===== src/rtl/alu_seq.sv =====
// -----------------------------------------------------------------------------
// alu_seq -- small sequential ALU with a multi-cycle shift-add multiplier.
//
// Single-cycle ops (add, sub, and, or, shl, shr, pass) update the result and
// flags on the edge that samples start and pulse done in the following cycle.
// Multiply (op 3'b110) captures both operands, then runs WIDTH shift-add
// steps while busy is high. It writes the low half of the product to t and
// the high half to h, then pulses done.
//
// Ports
//   clk    in   1      rising-edge clock
//   rst    in   1      synchronous active-high reset
//   start  in   1      operation request (ignored while busy)
//   op     in   3      operation code, sampled with start
//   s      in   WIDTH  operand A
//   d      in   WIDTH  operand B
//   t      out  WIDTH  registered result
//   h      out  WIDTH  registered high half of the last multiply
//   cf     out  1      registered carry / borrow flag
//   zf     out  1      registered zero flag
//   busy   out  1      multiply in progress
//   done   out  1      one-cycle pulse: result valid
// -----------------------------------------------------------------------------
module alu_seq #(
    parameter int WIDTH = 8
) (
    input  logic             clk,
    input  logic             rst,
    input  logic             start,
    input  logic [2:0]       op,
    input  logic [WIDTH-1:0] s,
    input  logic [WIDTH-1:0] d,
    output logic [WIDTH-1:0] t,
    output logic [WIDTH-1:0] h,
    output logic             cf,
    output logic             zf,
    output logic             busy,
    output logic             done
);

    localparam int CW = (WIDTH > 1) ? $clog2(WIDTH) : 1;
    localparam logic [CW-1:0] LAST_STEP = CW'(WIDTH - 1);

    localparam logic [0:0] ST_IDLE = 1'b0;
    localparam logic [0:0] ST_MUL  = 1'b1;

    localparam logic [2:0] OP_ADD  = 3'b000;
    localparam logic [2:0] OP_SUB  = 3'b001;
    localparam logic [2:0] OP_AND  = 3'b010;
    localparam logic [2:0] OP_OR   = 3'b011;
    localparam logic [2:0] OP_SHL  = 3'b100;
    localparam logic [2:0] OP_SHR  = 3'b101;
    localparam logic [2:0] OP_MUL  = 3'b110;
    localparam logic [2:0] OP_PASS = 3'b111;

    logic [0:0]         r_state;
    logic [WIDTH-1:0]   r_t;
    logic [WIDTH-1:0]   r_h;
    logic               r_cf;
    logic               r_zf;
    logic               r_busy;
    logic               r_done;
    logic [WIDTH-1:0]   r_mcand;
    logic [WIDTH-1:0]   r_mplier;
    logic [2*WIDTH-1:0] r_acc;
    logic [CW-1:0]      r_cnt;

    logic [WIDTH:0]     w_alu;
    logic [2*WIDTH-1:0] w_addend;
    logic [2*WIDTH-1:0] w_acc_next;

    // Single-cycle result: the MSB is the flag (carry/borrow/shifted-out bit),
    // and the low WIDTH bits are the result. Multiply is not handled here.
    function automatic logic [WIDTH:0] f_alu(
        input logic [2:0]       i_op,
        input logic [WIDTH-1:0] i_a,
        input logic [WIDTH-1:0] i_b
    );
        logic [WIDTH:0] v;
        v = '0;
        case (i_op)
            OP_ADD:  v = {1'b0, i_a} + {1'b0, i_b};
            OP_SUB:  v = {(i_a < i_b), i_a - i_b};
            OP_AND:  v = {1'b0, i_a & i_b};
            OP_OR:   v = {1'b0, i_a | i_b};
            OP_SHL:  v = {i_a[WIDTH-1], i_a[WIDTH-2:0], 1'b0};
            OP_SHR:  v = {i_a[0], 1'b0, i_a[WIDTH-1:1]};
            OP_PASS: v = {1'b0, i_a};
            default: v = {1'b0, i_a};
        endcase
        return v;
    endfunction

    // ALU result and the next multiply accumulator value. The step index
    // selects the multiplier bit and the multiplicand shift amount.
    always_comb begin
        w_alu    = f_alu(op, s, d);
        w_addend = '0;
        if (r_mplier[r_cnt]) begin
            w_addend = {{WIDTH{1'b0}}, r_mcand} << r_cnt;
        end else begin
            w_addend = '0;
        end
        w_acc_next = r_acc + w_addend;
    end

    // Control FSM, result and flag registers, and multiplier datapath.
    always_ff @(posedge clk) begin
        if (rst) begin
            r_state  <= ST_IDLE;
            r_t      <= '0;
            r_h      <= '0;
            r_cf     <= 1'b0;
            r_zf     <= 1'b0;
            r_busy   <= 1'b0;
            r_done   <= 1'b0;
            r_mcand  <= '0;
            r_mplier <= '0;
            r_acc    <= '0;
            r_cnt    <= '0;
        end else begin
            case (r_state)
                ST_IDLE: begin
                    r_done <= 1'b0;
                    if (start) begin
                        if (op == OP_MUL) begin
                            r_mcand  <= s;
                            r_mplier <= d;
                            r_acc    <= '0;
                            r_cnt    <= '0;
                            r_busy   <= 1'b1;
                            r_state  <= ST_MUL;
                        end else begin
                            r_t    <= w_alu[WIDTH-1:0];
                            r_cf   <= w_alu[WIDTH];
                            r_zf   <= (w_alu[WIDTH-1:0] == '0);
                            r_done <= 1'b1;
                        end
                    end
                end
                ST_MUL: begin
                    // start is ignored here; operands come only from the
                    // captured copies, so live s/d/op have no effect.
                    r_done <= 1'b0;
                    r_acc  <= w_acc_next;
                    if (r_cnt == LAST_STEP) begin
                        r_t     <= w_acc_next[WIDTH-1:0];
                        r_h     <= w_acc_next[2*WIDTH-1:WIDTH];
                        r_cf    <= |w_acc_next[2*WIDTH-1:WIDTH];
                        r_zf    <= (w_acc_next == '0);
                        r_busy  <= 1'b0;
                        r_done  <= 1'b1;
                        r_cnt   <= '0;
                        r_state <= ST_IDLE;
                    end else begin
                        r_cnt <= r_cnt + CW'(1);
                    end
                end
                default: begin
                    r_state <= ST_IDLE;
                    r_busy  <= 1'b0;
                    r_done  <= 1'b0;
                    r_cnt   <= '0;
                end
            endcase
        end
    end

    assign t    = r_t;
    assign h    = r_h;
    assign cf   = r_cf;
    assign zf   = r_zf;
    assign busy = r_busy;
    assign done = r_done;

endmodule


===== config.mk =====
export PLATFORM = asap7
export DESIGN_NAME = alu_seq
export DESIGN_NICKNAME = d
export VERILOG_FILES = /design/src/rtl/alu_seq.sv
export SDC_FILE = /design/constraint.sdc
export NUM_CORES = 1
export LEC_CHECK = 0
export BUFFER_PORTS_ARGS = -buffer_cell BUFx2_ASAP7_75t_R
export CAP_MARGIN = 20
export CELL_PAD_IN_SITES_DETAIL_PLACEMENT = 0
export CELL_PAD_IN_SITES_GLOBAL_PLACEMENT = 2
export CORE_ASPECT_RATIO = 0.7
export CORE_MARGIN = 1
export CORE_UTILIZATION = 35
export CORNER = WC
export CTS_CLUSTER_DIAMETER = 20
export DETAILED_ROUTE_END_ITERATION = 10
export PLACE_DENSITY = 0.79
export SLEW_MARGIN = 5
export SYNTH_ARGS = -nofsm -noshare
export SYNTH_HDL_FRONTEND = slang
export SYNTH_SLANG_ARGS = --single-unit

===== constraint.sdc =====
# times in ps, capacitances in fF
create_clock -name clk -period 1780 [get_ports clk]
set_input_delay 178 -clock clk [delete_from_list [all_inputs] [get_ports clk]]
set_output_delay 178 -clock clk [all_outputs]
set_load 1 [all_outputs]

==> key figures <==
Outcome
  • Status: completed

Clocking
  • Num CTS Buffers: 5
  • # Post-CTS Setup Buffers: 0
  • Hold_buf cts: 0
  • Sink Count: 56
  • Max H-tree Level: 2
  • CTS tree: done
  • Clock Path Buffers: 2
  • Root Driver: BUFx4
  • Post-cts resize count: 0
  • Clock Latency Late Sink: 91 ps
  • Clk slew on worst S/H paths: 52 ps

Floorplan
  • Chip height: 14.6 um
  • Chip Width: 19.9 um
  • Floorplan row count: 46
  • # IOs: 42
  • Core area: 222 um^2
  • Full die area: 290 um^2
  • Effective utilization at floorplan: 0.355

Critical path
  • Startpoint Class: flip-flop
  • Worst R2R Start: r_cnt[1]
  • Crit path required time: 1855 ps
  • Critical Path Source: r_cnt[1]
  • Reg2Reg Depth: 11
  • Worst EP arrival: 969 ps
  • Critical path fanouts, max: 27
  • Critical path capture point type: flip-flop
  • Crit path kind: flip-flop to flip-flop

Drt
  • DR pass1 iterations: 4
  • Vias per Instance: 7.96
  • Final WL: 1770 um
  • DRC viols: 0
  • DR vias: 5,813
  • Drt wl/cell: 2.42 um
  • Iter 0 DRT Violations: 170
  • DRT antenna net count: 0

Worst hold path
  • Hold Path Class: flip-flop to flip-flop
  • Worst Hold Depth: 1
  • Hold path startpoint: busy

Global routing
  • M3 Usage GRT: 0.118
  • M4 Use GR: 0.0219
  • GRT overflow: 0
  • Vias in the first global route: 5,026
  • GRT busiest layer: M2
  • M2 Use GR: 0.208
  • Gr usage total: 0.0739
  • First-pass GRT wire length: 2700 um
  • Largest net degree at the start of global routing: 31

Timing
  • Setup_tns: 0 ps
  • RSZ-0062 raised after global routing: no
  • Tcrit/Tclk final: 0.502
  • Period minus WS final: 894 ps
  • Slew Viols, Final: 0
  • Slew HR: 0.224
  • Hold Vio Cnt, Final: 0
  • Final setup fails: 0
  • Max Clk Rate: 1120 MHz
  • Worst-Margin Slew: 248 ps
  • Clock skew: 6.75 ps

Pwr
  • Total chip power: 0.0699 mW
  • Worst vdd ir: 0.306 mV
  • Leak: 1020 nW
  • Power Dens Cells: 861 nW/um^2

Layout
  • Synthesis-to-finish area growth: 3.00%
  • Share of cells above drive strength 1: 0.404
  • Antenna cells: 0
  • Final Cell Area: 81.2 um^2
  • Final nets: 666
  • Final Non-Filler Cells: 730

Logic synthesis
  • Post-synthesis sequential area ratio: 0.207
  • Mapped cell area: 78.9 um^2
  • Top cell type's share of synthesized area: 0.207
  • Synth cell types: 44
  • Syn Inst Count: 649
  • Flops & latches, synth: 56
  • Async SR Flop Fraction: 0
  • Top post-synthesis cells by area: DFFHQNx1 21%, AND2x2 5.4%, NAND2x1 5.3%, BUFx2 4.9%, XNOR2x2 4.5%
  • Mapped Nets: 678
  • Synth Flop Type: DFFHQNx1
  • Most area-hungry cell type in the Yosys netlist: DFFHQNx1
  • Syn Area/Cell: 0.122 um^2
  • Yosys warnings: 1

Job
  • Maxcap violations: 0

Placement
  • Port buffer count: 41
  • Placed Cells incl. Taps: 722
  • Hpwl dp: 1390 um
  • Routability cong.: 0.579
  • Placed Instance Area: 79.8 um^2
cell usage in the layout, fill, tap and decap left out, types with 2 or more instances in the layout:
master	instances
NOR2x1	25
OAI21x1	15
AND2x4	2
AOI21x1	17
AO22x1	12
INVx1	65
AOI221x1	3
DFFHQNx1	55
OA21x2	29
OR3x1	17
XOR2x2	11
AO211x2	15
AND3x1	12
OAI22x1	10
OA31x2	3
AND5x1	5
AO221x1	14
AND5x2	2
MAJx2	24
AND4x1	9
AND2x2	49
FAx1	7
BUFx2	45
AOI22x1	5
OR2x2	14
XNOR2x2	22
AO32x1	15
AOI211x1	9
NAND2x1	48
BUFx4	5
OR4x1	4
AO21x1	30
OA211x2	27
cell families (layout without fill, tap and decap cells):
family / after synthesis / in the layout / share of synthesized area
compound gates: 208 / 208 / 0.342
flops: 56 / 56 / 0.207
xor+xnor: 33 / 33 / 0.0671
buf+inv: 131 / 120 / 0.102
simple gates: 190 / 190 / 0.224
fa+ha+maj: 31 / 31 / 0.0581
power by group:
part           internal, mW  total (mW)  leakage, nW  switching, mW
clock                0.0106      0.0211         24.3         0.0105
sequential           0.0303      0.0314          145       0.000947
combinational       0.00813      0.0174          853        0.00845
total                0.0490      0.0699         1020         0.0199
through the flow:
stage                     setup slack [ps]  hold WS [ps]  utilization
final                                  886          88.7        0.366
after detailed placement               893          87.8        0.359
after global routing                   855          95.8        0.366
after global placement                 907          87.1        0.359
after floorplan                        998          83.1            -
after CTS                              891          88.7        0.366
per-layer routing:
layer | wire, um | part of all wire
M2 | 843 | 0.48
M3 | 718 | 0.41
M4 | 176 | 0.10
M5 | 29 | 0.016
M6 | 0 | 0
M7 | 0 | 0
synth_stat cells (15+ instances only):
cell,instances
AND2x2,49
AO211x2,15
AO21x1,30
AO32x1,15
AOI21x1,17
BUFx2,53
DFFHQNx1,56
INVx1,65
MAJx2,24
NAND2x1,48
NOR2x1,25
OA211x2,27
OA21x2,29
OAI21x1,15
OR3x1,17
XNOR2x2,22
path summary, 6_finish.rpt:
kind	end	slack [ps]
max	zf	886
min	busy	89
max reg2reg	zf	886
min reg2reg	busy	89
worst max-delay path, cell delays in order (launching register included):
cell      delay [ps]
DFFHQNx1         188
INVx3            118
AOI21x1           64
AOI21x1           63
OR4x1             80
XOR2x2            67
AND5x1            73
AND2x2            39
AND4x1            44
OR3x1             42
AND5x2            62
AO21x2            33
flip-flops by register name, summed over array words and instances, names as in the netlist:
name,cells
r_acc,16
h,8
r_mcand,8
r_mplier,8
t,8
r_cnt,3
busy,1
cf,1
done,1
r_state,1
zf,1
final cells by class:
cell class / count / area, um^2
Fill cell: 1047 / 141
Multi-Input combinational cell: 462 / 54.5
Sequential cell: 56 / 16.3
Timing Repair Buffer: 45 / 3.28
Inverter: 67 / 2.97
Tap cell: 92 / 2.68
Clock buffer: 7 / 1.15
Clock inverter: 1 / 0.321
No activity file was read; power rests on OpenSTA's default activity.
